==> config.mk <==
export PLATFORM = ihp-sg13g2
export DESIGN_NAME = moving_mean_unit
export DESIGN_NICKNAME = d
export VERILOG_FILES = /design/src/rtl/moving_mean_unit.sv
export SDC_FILE = /design/constraint.sdc
export NUM_CORES = 1
export LEC_CHECK = 0
export ABC_AREA = 1
export BUFFER_PORTS_ARGS = -buffer_cell sg13g2_buf_2
export CAP_MARGIN = 5
export CORE_MARGIN = 20
export CORE_UTILIZATION = 39
export DETAILED_ROUTE_END_ITERATION = 10
export PLACE_DENSITY_LB_ADDON = 0.05
export SLEW_MARGIN = 10
export SYNTH_ARGS = -nofsm -noshare
export SYNTH_HDL_FRONTEND = slang
export SYNTH_SLANG_ARGS = --single-unit
==> constraint.sdc <==
create_clock -name clock -period 2.6 [get_ports clock]
set_input_delay 0.39 -clock clock [delete_from_list [all_inputs] [get_ports clock]]
set_output_delay 0.39 -clock clock [all_outputs]
set_load 0.01 [all_outputs]
==> src/rtl/moving_mean_unit.sv <==
// moving_mean_unit: streaming moving average over the most recent
// 2^LOG2_DEPTH unsigned samples, built from a circular sample buffer and a
// running sum so window size and data width are generic.
//
// Ports:
//   clock        - single clock, rising edge
//   reset        - asynchronous, active-high; clears all state
//   clear        - synchronous window flush (same end state as reset)
//   in_valid     - data_in carries a sample this cycle (always accepted)
//   data_in      - unsigned sample, DATA_W bits
//   mean_valid   - one-cycle pulse, data_out holds a new mean
//   data_out     - current mean, holds between updates
//   window_full  - high once 2^LOG2_DEPTH samples accepted since reset/clear
//   sample_count - samples held, saturates at 2^LOG2_DEPTH
//
// Build option: define MEAN_ROUNDING_EN for round-half-up means; otherwise
// the mean is truncated toward zero. Timing is identical in both builds.
module moving_mean_unit #(
  parameter int unsigned DATA_W     = 16,
  parameter int unsigned LOG2_DEPTH = 3
) (
  input  logic                  clock,
  input  logic                  reset,
  input  logic                  clear,
  input  logic                  in_valid,
  input  logic [DATA_W-1:0]     data_in,
  output logic                  mean_valid,
  output logic [DATA_W-1:0]     data_out,
  output logic                  window_full,
  output logic [LOG2_DEPTH:0]   sample_count
);

  localparam int unsigned DEPTH = 1 << LOG2_DEPTH;
  localparam int unsigned SUM_W = DATA_W + LOG2_DEPTH;
  localparam int unsigned CNT_W = LOG2_DEPTH + 1;
  localparam int unsigned PTR_W = LOG2_DEPTH;

  typedef enum logic {
    FILL = 1'b0,
    RUN  = 1'b1
  } state_t;

  state_t             state_q, state_d;
  logic [SUM_W-1:0]   sum_q, sum_d;
  logic [CNT_W-1:0]   cnt_q, cnt_d;
  logic [PTR_W-1:0]   ptr_q, ptr_d;
  logic               pend_q, pend_d;
  logic               mean_valid_q, mean_valid_d;
  logic [DATA_W-1:0]  data_out_q, data_out_d;
  logic               full_q, full_d;

  logic [DATA_W-1:0]  buf_mem [DEPTH];
  logic [DATA_W-1:0]  oldest_c;
  logic               wr_en_c;
  logic [SUM_W-1:0]   sum_adj_c;

  // In RUN the slot about to be overwritten holds the sample leaving the window.
  assign oldest_c = buf_mem[ptr_q];

  // Optional half-LSB offset before the divide-by-shift; cannot overflow SUM_W.
`ifdef MEAN_ROUNDING_EN
  localparam logic [SUM_W-1:0] RND_OFS = SUM_W'(1) << (LOG2_DEPTH - 1);
  assign sum_adj_c = sum_q + RND_OFS;
`else
  assign sum_adj_c = sum_q;
`endif

  // Next-state, datapath and output logic.
  always_comb begin
    state_d      = state_q;
    sum_d        = sum_q;
    cnt_d        = cnt_q;
    ptr_d        = ptr_q;
    pend_d       = 1'b0;
    mean_valid_d = 1'b0;
    data_out_d   = data_out_q;
    full_d       = full_q;
    wr_en_c      = 1'b0;

    // pend_q marks that the previous edge accepted a sample in RUN, so
    // sum_q now includes it and the mean can be published.
    if (pend_q) begin
      mean_valid_d = 1'b1;
      data_out_d   = DATA_W'(sum_adj_c >> LOG2_DEPTH);
    end

    if (clear) begin
      state_d      = FILL;
      sum_d        = '0;
      cnt_d        = '0;
      ptr_d        = '0;
      mean_valid_d = 1'b0;
      data_out_d   = '0;
      full_d       = 1'b0;
    end else if (in_valid) begin
      wr_en_c = 1'b1;
      ptr_d   = ptr_q + PTR_W'(1);
      case (state_q)
        FILL: begin
          sum_d = sum_q + SUM_W'(data_in);
          cnt_d = cnt_q + CNT_W'(1);
          if (cnt_q == CNT_W'(DEPTH - 1)) begin
            state_d = RUN;
            full_d  = 1'b1;
            pend_d  = 1'b1;
          end
        end
        RUN: begin
          // Exact: oldest_c was added to the sum when it entered the window.
          sum_d  = sum_q + SUM_W'(data_in) - SUM_W'(oldest_c);
          pend_d = 1'b1;
        end
        default: state_d = FILL;
      endcase
    end
  end

  // State and output registers.
  always_ff @(posedge clock or posedge reset) begin
    if (reset) begin
      state_q      <= FILL;
      sum_q        <= '0;
      cnt_q        <= '0;
      ptr_q        <= '0;
      pend_q       <= 1'b0;
      mean_valid_q <= 1'b0;
      data_out_q   <= '0;
      full_q       <= 1'b0;
    end else begin
      state_q      <= state_d;
      sum_q        <= sum_d;
      cnt_q        <= cnt_d;
      ptr_q        <= ptr_d;
      pend_q       <= pend_d;
      mean_valid_q <= mean_valid_d;
      data_out_q   <= data_out_d;
      full_q       <= full_d;
    end
  end

  // Sample buffer; stale contents are never read while filling.
  always_ff @(posedge clock) begin
    if (wr_en_c) begin
      buf_mem[ptr_q] <= data_in;
    end
  end

  assign mean_valid   = mean_valid_q;
  assign data_out     = data_out_q;
  assign window_full  = full_q;
  assign sample_count = cnt_q;

endmodule

# ---- Yosys cells after proc, flatten, opt, wreduce, memory -nomap -nowiden
# Memory sizes are Yosys's and may differ from the RTL's.
# Cells that the tools add are included.
dict set report op_classes {
  add_sub_neg 4
  n_mux 27
  n_eq_ne 2
  n_bitwise 1
  n_reduce_logical 5
}
# op n
set ops {}
lappend ops {{two-way mux 19 bit} 2}
lappend ops {{one-hot mux 19 bit (2 select lines)} 1}
lappend ops {{two-way mux 16 bit} 2}
lappend ops {{adder 19 x 16 -> 19 bit} 1}
lappend ops {{subtractor 19 x 16 -> 19 bit} 1}
lappend ops {{two-way mux 1 bit} 16}
lappend ops {{two-way mux 4 bit} 3}
lappend ops {{two-way mux 3 bit} 2}
lappend ops {{nonzero test 2 bit} 3}
lappend ops {{adder 4 x 1 -> 4 bit, second input constant} 1}
lappend ops {{equality test 4 x 3 -> 1 bit, second input constant} 1}
lappend ops {{adder 3 x 1 -> 3 bit, second input constant} 1}
lappend ops {{AND reduction 3 bit} 1}
lappend ops {{inequality test 2 bit, second input constant} 1}
lappend ops {{one-hot mux 1 bit (2 select lines)} 1}
lappend ops {{AND reduction 2 bit} 1}
lappend ops {{inverter 1 bit} 1}
dict set report totals {
  ramBits 128
  mem_count 1
  input_bits 20
  regBits 46
  out_inout_bits 22
}
# memory words word_bits rd rd_clocked_by_memory_dff wr line
set mem_list {}
lappend mem_list {buf_mem 8 16 1 0 1 52} ;# logic [DATA_W-1:0] buf_mem [DEPTH];

# ---- Logic depth before layout (Yosys ltp)
# Gate-level depths: netlist of run 1.
dict set report logic_depth {
  depth_word 5
  ltp_mapped 33
}

# ---- Worst setup path before layout of run 1
# Ideal clock, no wire load.
dict set report synth_path {
  path_kind {input to register}
  from {input port data_in[2]}
  to {register sum_q[16] (netlist: sum_adj_c[16])}
  slack_ps 256
  arrival_time_ps 2217
  stages 26
  setup_time_ps 128
  path_cell_list {buf_8 -> xor2_1 -> nand2_2 -> nand3_1 -> nand3_1 -> nand2_1 -> xnor2_1 -> xnor2_1 -> nand3_1 -> nand2_2 -> nand2_2 -> nand2_2 -> nand3_1 -> nand2_2 -> nand3_1 -> nand2_2 -> nand3_1 -> nand2_1 -> nand3_1 -> nand2_2 -> nand2_2 -> nand2b_2 -> nand2_1 -> nand2_1 -> nand2_1 -> o21ai_1}
}
dict set report synth_via {
  elab_chain_len 5
}
# item line
set synth_rtl {}
lappend synth_rtl {{from (decl)} 26} ;# input logic [DATA_W-1:0] data_in,
lappend synth_rtl {{adder 19 x 16 -> 19 bit (*)} {100, 110}}
lappend synth_rtl {{subtractor 19 x 16 -> 19 bit} 110} ;# sum_d = sum_q + SUM_W'(data_in) - SUM_W'(oldest_c);
lappend synth_rtl {{one-hot mux 19 bit (2 select lines) (*)} 98} ;# case (state_q)
lappend synth_rtl {{two-way mux 19 bit (*)} 95} ;# end else if (in_valid) begin
lappend synth_rtl {{two-way mux 19 bit (*)} 87} ;# if (clear) begin
lappend synth_rtl {{to (signal assigned)} 131} ;# sum_q <= sum_d;
lappend synth_rtl {{to (decl)} 44} ;# logic [SUM_W-1:0] sum_q, sum_d;
# Every way passes the cells marked *; elsewhere a longest branch is shown, timed or not. The select of a mux whose other input is x is not followed.
# A chain may end at the register's enable or synchronous reset.

# ---- Worst setup path after layout of run 1
dict set report layout_path {
  from {register ptr_q[1]}
  to {register sum_q[17] (netlist: sum_adj_c[17])}
}
dict set report layout_via {
  elab_chain_len 5
}
# item line
set layout_rtl {}
lappend layout_rtl {{from (decl)} 46} ;# logic [PTR_W-1:0] ptr_q, ptr_d;
lappend layout_rtl {{from (signal assigned)} 133} ;# ptr_q <= ptr_d;
lappend layout_rtl {{memory read (8 x 16 bit)} n/a}
lappend layout_rtl {{subtractor 19 x 16 -> 19 bit} 110}
lappend layout_rtl {{one-hot mux 19 bit (2 select lines)} 98}
lappend layout_rtl {{two-way mux 19 bit} 95}
lappend layout_rtl {{two-way mux 19 bit} 87}
# No other way between the ends. The select of a mux whose other input is x is not followed.

==> results of run 1 <==
[final cells by class]
| type | count | share of cell area, % |
|---|---|---|
| multi-input cells | 731 | 32.4 |
| inverters | 99 | 2.77 |
| repair buffers | 236 | 9.50 |
| flip-flops and latches | 174 | 42.8 |
| clock buffers | 49 | 7.55 |
| clock inverters | 14 | 0.382 |
| tie cells | 128 | 4.66 |
[kinds of logic (layout without fill, tap and decap cells)]
| group | count (synthesis) | after routing | synth area share (%) |
|---|---|---|---|
| xor+xnor | 22 | 22 | 2.01 |
| flops | 174 | 174 | 53.7 |
| simple gates | 459 | 459 | 23.3 |
| buf+inv | 145 | 398 | 6.00 |
| compound gates | 250 | 250 | 14.9 |
| other cells | 1 | 128 | 0.0457 |
[final timing paths]
path | depth (start not counted) | from | to
setup reg to reg | 25 | ptr_q[1] | sum_adj_c[17]
min in group asynchronous | 2 | reset | pend_q
hold reg to reg | 2 | data_out[4] | data_out[4]
max in group asynchronous | 5 | reset | data_out[0]
setup / recovery | 25 | ptr_q[1] | sum_adj_c[17]
hold / removal | 3 | data_in[5] | buf_mem[6][5]
[per-stage QoR]
stage	utilization, %	cell area (sq um)	setup TNS [ps]	std cells	worst slack, ps
after floorplan	-	16800	0	1178	256
after global routing	50.3	19900	-934	1431	-214
after CTS	49.9	19800	0	1416	0.274
after detailed placement	45.7	18100	-720	1349	-178
after global placement	45.7	18100	-539	1349	-135
final	50.3	19900	0	1431	44.8
[what timing repair did]
| item | in CTS | in global routing |
|---|---|---|
| setup endpoints to repair | 5 | 7 |
| resized for setup | 7 | 14 |
| hold buffers | 0 | 0 |
| setup buffers | 4 | 16 |
| pin swaps | 3 | 17 |
| hold endpoints to repair | 0 | 0 |
[sequential cells by signal, indices dropped and copies added (netlist names)]
signal        count
buf_mem         128
data_out         16
mean_valid        1
pend_q            1
ptr_q             3
sample_count      4
state_q           1
sum_adj_c        19
window_full       1
[report_power, final]
part | internal [mW] | switching, mW
clock | 1.84 | 0.897
combinational | 0.914 | 1.16
sequential | 4.51 | 0.234
[tightest hold or removal path, cell delays in order]
cell	delay (ps)
buf_2	70
nand2_1	40
o21ai_1	40
[layer usage]
layer   track usage (%)  up-vias  wire, microns
Metal4                0        0            329
Metal3             13.6       70          16400
Metal5                0        -              0
Metal2             17.9     3361          17000
Metal1                -     4213              -
[layout by cell type (no fill, tap or decap), types with 10 or more instances in the layout]
| cell type | instances |
|---|---|
| a21oi_1 | 47 |
| a22oi_1 | 54 |
| and4_1 | 11 |
| buf_1 | 178 |
| buf_16 | 16 |
| buf_2 | 49 |
| buf_8 | 36 |
| dfrbpq_1 | 171 |
| inv_1 | 108 |
| nand2_1 | 269 |
| nand2_2 | 30 |
| nand2b_1 | 17 |
| nand3_1 | 36 |
| nor2_1 | 53 |
| nor2_2 | 10 |
| nor2b_1 | 11 |
| o21ai_1 | 147 |
| tiehi | 128 |
| xnor2_1 | 15 |
==> flow_summary.toml, run 1 <==
[worst_setup_path]
critPathLaunchType = "flop"
path_max_fanout = 7
path_buf_inv = 2
critical_path_required_ps = 2850
crit_family = "simple AND/OR/NAND/NOR gates"
arrival_ps = 2800
ff2ff_setup_slack_ps = 40
cpPeakStageDelay_ps = 220
end_kind = "flop"
crit_path_frequent_cell = "nand2_2"
critPathSlowestCell = "dfrbpq_2"
crit_type = "flop to flop"

[timing]
max_freq_ghz = 0.391
drv_fanout = 1
whs_ps = 214
final_max_slew_viol_count = 0
final-hold-violation-count = 0
slew_headroom_pct = 80.2
worst_slew_pin_slew_ps = 496
fin_skew_ps = 7.41
rsz0062_at_grt = "true"
finalSetupViolCount = 0
period_share_pct = 98.3
layout_min_cycle_time_ps = 2560

[floorplan]
nWellTaps = 0
chipWidth_microns = 242
rows = 52
die_h_microns = 242
start_util_pct = 40.1
core-area_sq_um = 39600
dieArea_sq_um = 58500
io_pins = 42

[final_layout]
seq_area_sq_um = 8530
multi_input_area_sq_um = 6450
drive_gt1_share_pct = 11.1
diodes = 0
area_growth_pct = 25.5
nFillCells = 2376
layout.nets = 1439

[logic_synthesis]
ys_types = 30
synth_commonest_cells = "nand2_1, dfrbpq_1, o21ai_1, inv_1, nor2_1"
postSynthCellCount = 1051
synth_most_common_cell = "nand2_1"
synth.area.top_cells = "dfrbpq_1, nand2_1, o21ai_1, a22oi_1, inv_1"
ys_ff_latch = 174
yosys.area.top_type = "dfrbpq_1"
yosysTopAreaCellShare_pct = 53.7
yosysWarnings = 1
syn_avg_cell_area_sq_um = 15.1
synth_area_sq_um = 15900
synth-main-ff-cell = "dfrbpq_1"
yosysSeqAreaShare_pct = 53.7

[route]
firstDrtPassIters = 4
drt-vias-per-instance = 5.34
num_vias = 7644
drt-total-wl_mm = 33.8
drcViolationCount = 0
first_iter_violations = 269
drtAntennaViolNets = 0
wl_per_cell_microns = 23.6

[power_and_ir_drop]
power_density_nw_per_um2 = 479
total_power_mw = 9.55
peakVddDrop_v = 0.0146
p_leak_nw = 1320

[cts]
cts_sinks = 174
numCtsBuffers = 49
clkLatencyLatePin_ps = 380
htreeDepth = 5
root_buffer = "buf_8"
clock_path_buffers = 3
cts_tree = "built"
path_clk_slew_ps = 30

[status]
violations = "fanout limit"
status = "finished with violations"

[placement]
hpwl_mm = 25.8
place_congestion = 0.458
portBuffers = 41

[global_routing]
grt_pass1_vias = 7829
grt_max_degree = 17
grt_pass1_wl_mm = 52.1
grt-ovfl-total = 0
antenna_found_initial = 0
track_usage_pct = 7.76

[worst_hold_path]
hold_class = "primary input to flop"

[run]
drv_cap = 0
Note: power is estimated with default switching activity, not from simulation.
==> run 2: changes to the inputs <==
--- a/config.mk
+++ b/config.mk
@@ -8,7 +8,6 @@
 export ABC_AREA = 1
 export BUFFER_PORTS_ARGS = -buffer_cell sg13g2_buf_2
 export CAP_MARGIN = 5
-export CORE_MARGIN = 20
 export CORE_UTILIZATION = 39
 export DETAILED_ROUTE_END_ITERATION = 10
 export PLACE_DENSITY_LB_ADDON = 0.05
==> run 2 against run 1 <==
Net effect: largest cell class unchanged; via count increased by 0.43%; sequential power barely moved; critical endpoint is now sum_adj_c[16]; non-clock buffer count decreased by 7; combinational power is essentially flat; largest power group unchanged; sequential share of layout area is 0.17 points higher; final cell count is 0.49% lower; the flow still finishes with violations (fanout limit).
==> flow_summary.toml, run 2 (same netlist as run 1, synthesis figures left out) <==
[route]
first_iter_violations = 272
firstDrtPassIters = 4
num_vias = 7677
drt-total-wl_mm = 33.6
wl_per_cell_microns = 23.6
drtAntennaViolNets = 0
drt-vias-per-instance = 5.39
drcViolationCount = 0

[status]
status = "finished with violations"
violations = "fanout limit"

[timing]
finalSetupViolCount = 0
whs_ps = 215
final_max_slew_viol_count = 0
period_share_pct = 98.1
tns_ps = 0
final-hold-violation-count = 0
drv_fanout = 1
slew_headroom_pct = 77.7
fin_skew_ps = 4.46
layout_min_cycle_time_ps = 2550
max_freq_ghz = 0.392
worst_slew_pin_slew_ps = 558
rsz0062_at_grt = "true"

[cts]
root_buffer = "buf_8"
htreeDepth = 5
cts_sinks = 174
hold_buffers = 0
clkLatencyLatePin_ps = 370
numCtsBuffers = 49
cts_tree = "built"
clock_path_buffers = 3
path_clk_slew_ps = 30

[power_and_ir_drop]
peakVddDrop_v = 0.0108
power_density_nw_per_um2 = 481
netSwitchingPower_mw = 2.28
swShare_pct = 23.9
total_power_mw = 9.55
p_clk_share_pct = 28.7
p_comb_share_pct = 21.6
p_leak_nw = 1360
pwr-share-seq_pct = 49.7
p_int_mw = 7.27

[floorplan]
dieArea_sq_um = 56100
die_h_microns = 237
nWellTaps = 0
core-area_sq_um = 40300
io_pins = 42
rows = 53
chipWidth_microns = 237
start_util_pct = 39.4

[global_routing]
track_usage_pct = 8.07
grt-ovfl-total = 0
antenna_found_initial = 0
grt_pass1_wl_mm = 51.7
grt_max_degree = 17
grt_pass1_vias = 7868

[placement]
place_congestion = 0.442
portBuffers = 41
placed_cells = 1347
hpwl_mm = 25.8

[final_layout]
layout.nets = 1432
area_growth_pct = 25.0
largest_reg_flops = 128
diodes = 0
seq_area_sq_um = 8530
top_register = "buf_mem"
finalNonFillerCells = 1424
multi_input_area_sq_um = 6440
nFillCells = 2460
drive_gt1_share_pct = 10.7
final_common_cell = "nand2_1"
final_core_util_pct = 49.3
final_cell_mix = "nand2_1, buf_1, dfrbpq_1"

[worst_setup_path]
critPathSlowestCell = "dfrbpq_2"
crit_type = "flop to flop"
cpPeakStageDelay_ps = 230
crit_path_frequent_cell = "nand2_2"
timing.rr.start = "ptr_q[0]"
ff2ff_setup_slack_ps = 50
crit_end = "sum_adj_c[16]"
crit_family = "simple AND/OR/NAND/NOR gates"
path_buf_inv = 2
regToRegEndpoint = "sum_adj_c[16]"
end_kind = "flop"
setup.worst_path.start = "ptr_q[0]"
ff2ff_path_depth = 31
arrival_ps = 2790
critical_path_required_ps = 2840
path_max_fanout = 6
path_depth = 31
critPathLaunchType = "flop"

[worst_hold_path]
hold_class = "primary input to flop"

[run]
drv_cap = 0
==> run 2: changes by cell type in the layout (fill, tap and decap cells not counted), sizes merged <==
| cell | previous run | this run |
|---|---|---|
| buf | 285 | 278 |
==> run 2: per-stage QoR <==
| stage | setup slack [ps] | cell area, sq um |
|---|---|---|
| floorplan | 256 | 16800 |
| global placement | -123 | 18100 |
| detailed placement | -157 | 18100 |
| CTS | 9.79 | 19700 |
| global route | -236 | 19900 |
| finish | 49.2 | 19900 |
==> run 2: power groups by stage <==
stage                     Clock [mW]  Sequential (mW)  Combinational [mW]
after detailed placement           0             4.77                1.98
after global routing            2.90             4.79                2.35
after global placement             0             4.77                1.96
after floorplan                    0             4.69                1.31
after CTS                       2.78             4.75                2.00
final                           2.74             4.75                2.06
==> run 2: worst min-delay path by stage <==
stage                     slack, ps              to  cells past startpoint   startpoint
final                           210  buf_mem[5][14]                      3  data_in[14]
after global routing            190   buf_mem[6][5]                      3   data_in[5]
after CTS                       190   buf_mem[6][5]                      3   data_in[5]
after detailed placement        270      mean_valid                      1       pend_q
after global placement          270      mean_valid                      1       pend_q
after floorplan                 270      mean_valid                      1       pend_q
==> run 2: tightest hold or removal path, delay by kind of cell <==
| kind | cells | cell delay, ps |
|---|---|---|
| and+or+nand+nor | 1 | 40 |
| AOI/OAI and AO/OA | 1 | 40 |
| buffers and inverters | 1 | 80 |
==> run 2: timing repair <==
action,in CTS,in global routing
hold endpoints to repair,0,0
setup buffers,2,13
gates resized for setup,5,10
endpoints found under the setup margin,5,7
pin swaps,2,13
==> run 2: cell type report <==
| cell class | count | share of cell area (%) |
|---|---|---|
| Inverter | 99 | 2.78 |
| Multi-Input combinational cell | 731 | 32.4 |
| Sequential cell | 174 | 43.0 |
| Clock inverter | 14 | 0.384 |
| Tie cell | 128 | 4.68 |
| Clock buffer | 49 | 7.57 |
| Timing Repair Buffer | 229 | 9.21 |
==> run 2: metal layers <==
metal	part of all wire, %	wire, microns	global-route usage, %	vias to the layer above
Metal4	1.4	459	0	2
Metal2	50	16700	18.1	3409
Metal3	49	16400	14.5	66
Metal1	-	-	-	4200
Metal5	0.0030	1	0	-
==> run 3: changes to the inputs <==
--- a/config.mk
+++ b/config.mk
@@ -5,7 +5,6 @@
 export SDC_FILE = /design/constraint.sdc
 export NUM_CORES = 1
 export LEC_CHECK = 0
-export ABC_AREA = 1
 export BUFFER_PORTS_ARGS = -buffer_cell sg13g2_buf_2
 export CAP_MARGIN = 5
 export CORE_UTILIZATION = 39
==> run 3 against run 2 <==
Net effect: the run ends with fanout limit, setup timing unresolved; clock skew rose by 1.1 ps; clock-buffer cell count did not move; highest routed layer is now Metal4; critical path depth fell by 5; design area rose by 12%; critical path type unchanged; via count rose by 5.5%; fmax fell by 18%.
==> flow_summary.toml, run 3 <==
[status]
status = "finished with violations"
violations = "fanout limit, setup timing"

[floorplan]
chipWidth_microns = 248
io_pins = 42
dieArea_sq_um = 61500
core-area_sq_um = 44200
nWellTaps = 0
rows = 55
start_util_pct = 40.0
die_h_microns = 248

[route]
drt-total-wl_mm = 37.6
drtAntennaViolNets = 0
num_vias = 8099
drt-metal2-wl_mm = 18.9
firstDrtPassIters = 4
wl_metal4_microns = 851
drcViolationCount = 0
first_iter_violations = 312
drt-vias-per-instance = 5.74
wl_metal3_mm = 17.8
wl_per_cell_microns = 26.7

[global_routing]
grt-ovfl-total = 0
grt_pass1_wl_mm = 58.0
antenna_found_initial = 0
grt_max_degree = 17
grt_pass1_vias = 8455
track_usage_pct = 8.18

[placement]
place_congestion = 0.443
hpwl_mm = 28.0
post-place-ws_ps = -841
portBuffers = 41
placed_cells = 1315

[worst_setup_path]
arrival_ps = 3370
crit_end = "sum_adj_c[16]"
critPathLaunchType = "flop"
setup.worst_path.start = "sum_adj_c[1]"
ff2ff_path_depth = 26
ff2ff_setup_slack_ps = -530
path_max_fanout = 5
timing.rr.start = "sum_adj_c[1]"
regToRegEndpoint = "sum_adj_c[16]"
end_kind = "flop"
critical_path_required_ps = 2840
crit_type = "flop to flop"

[worst_hold_path]
hold_class = "flop to flop"

[timing]
finalSetupViolCount = 9
layout_min_cycle_time_ps = 3130
slew_headroom_pct = 82.3
setup_ws_ps = -526
rsz0062_at_grt = "true"
drv_fanout = 1
fin_skew_ps = 5.54
period_share_pct = 120
max_freq_ghz = 0.320
worst_slew_pin_slew_ps = 443
final_max_slew_viol_count = 0
final-hold-violation-count = 0

[logic_synthesis]
yosysSeqAreaShare_pct = 48.2
yosys.area.top_type = "dfrbpq_1"
postSynthCellCount = 971
syn_avg_cell_area_sq_um = 18.2
synth.area.top_cells = "dfrbpq_1, mux2_1, xnor2_1, buf_1, nor2_1"
synth_area_sq_um = 17700
yosysWarnings = 1
ys_types = 35
ys_ff_latch = 174
synth_most_common_cell = "dfrbpq_1"
yosysTopAreaCellShare_pct = 48.2
synth_commonest_cells = "dfrbpq_1, mux2_1, buf_1, nor2_1, nand2_1"
synth-main-ff-cell = "dfrbpq_1"

[cts]
htreeDepth = 5
cts_tree = "built"
path_clk_slew_ps = 30
clkLatencyLatePin_ps = 370
numCtsBuffers = 49
root_buffer = "buf_8"
clock_path_buffers = 3
cts_sinks = 174

[final_layout]
seq_area_sq_um = 8530
final_common_cell = "buf_1"
final_cell_mix = "buf_1, dfrbpq_1, mux2_1"
top_register = "buf_mem"
finalNonFillerCells = 1410
largest_reg_flops = 128
area_growth_pct = 26.3
drive_gt1_share_pct = 10.8
layout.nets = 1418
diodes = 0
multi_input_area_sq_um = 8410
nFillCells = 2541

[power_and_ir_drop]
total_power_mw = 8.76
p_leak_nw = 1490
power_density_nw_per_um2 = 392
peakVddDrop_v = 0.00721

[run]
drv_cap = 0
## run 3: worst max-delay path, stage by stage (launching register included)
cell and delay, ps:
dfrbpq_2 180, buf_2 80, nor2_2 60, o21ai_1 100, a221oi_1 240, nand2_1 120
buf_1 80, a221oi_1 230, buf_8 140, buf_8 70, buf_1 70, nor4_2 40
nor3_2 120, xor2_1 150, buf_1 120, a21oi_2 80, o21ai_1 140, a22oi_1 170
buf_1 120, o21ai_1 90, nand3_1 110, buf_1 90, buf_1 60, buf_1 70
and2_1 70, a221oi_1 90, nand3_1 80
## run 3: report_power, final
part           switching (mW)  internal [mW]  total, mW
Clock                   0.912           1.84       2.75
Combinational           0.818          0.890       1.71
Sequential              0.144           4.15       4.29
## run 3: routing by layer
layer | track usage, % | part of all wire [%] | up-vias
Metal3 | 14.0 | 47 | 145
Metal5 | 0 | 0 | -
Metal4 | 0.0424 | 2.3 | 0
Metal1 | - | - | 4247
Metal2 | 19.1 | 50 | 3707
## run 3: stage by stage
step                instance area [sq um]  hold WS, ps  utilization, %  TNS [ps]
global placement                    20400          290            46.2     -4950
detailed placement                  20400          295            46.2     -5650
floorplan                           18700          282               -     -2190
global route                        22300          314            50.5     -5960
CTS                                 22300          305            50.5     -4030
finish                              22300          301            50.5     -3340
## run 3: repair_timing
action / in CTS / in global routing
resized for setup: 7 / 12
pin swaps: 26 / 37
setup endpoints to repair: 8 / 11
setup buffers: 38 / 10
hold buffers: 0 / 0
## run 3: worst min path at each step
stage,from,end,slack (ps),cells past startpoint
CTS,window_full,window_full,300,2
floorplan,sum_adj_c[17],data_out[14],280,2
global route,data_out[3],data_out[3],310,2
detailed placement,window_full,window_full,290,2
global placement,window_full,window_full,290,2
finish,data_out[3],data_out[3],300,2
## run 3: final cells by class
class,instances,share of cell area (%)
Sequential cell,174,38.2
Multi-Input combinational cell,683,37.7
Inverter,22,0.536
Tie cell,128,4.16
Clock buffer,49,6.73
Clock inverter,14,0.341
Timing Repair Buffer,340,12.4
## run 3: kinds of logic after synthesis
family | after synthesis | synth area share (%)
xor gates and xnor gates | 68 | 5.58
AOI/OAI and AO/OA | 155 | 9.34
buffers and inverters | 113 | 4.68
DFF | 174 | 48.2
and+or+nand+nor | 292 | 14.4
other | 1 | 0.0410
muxes | 168 | 17.8
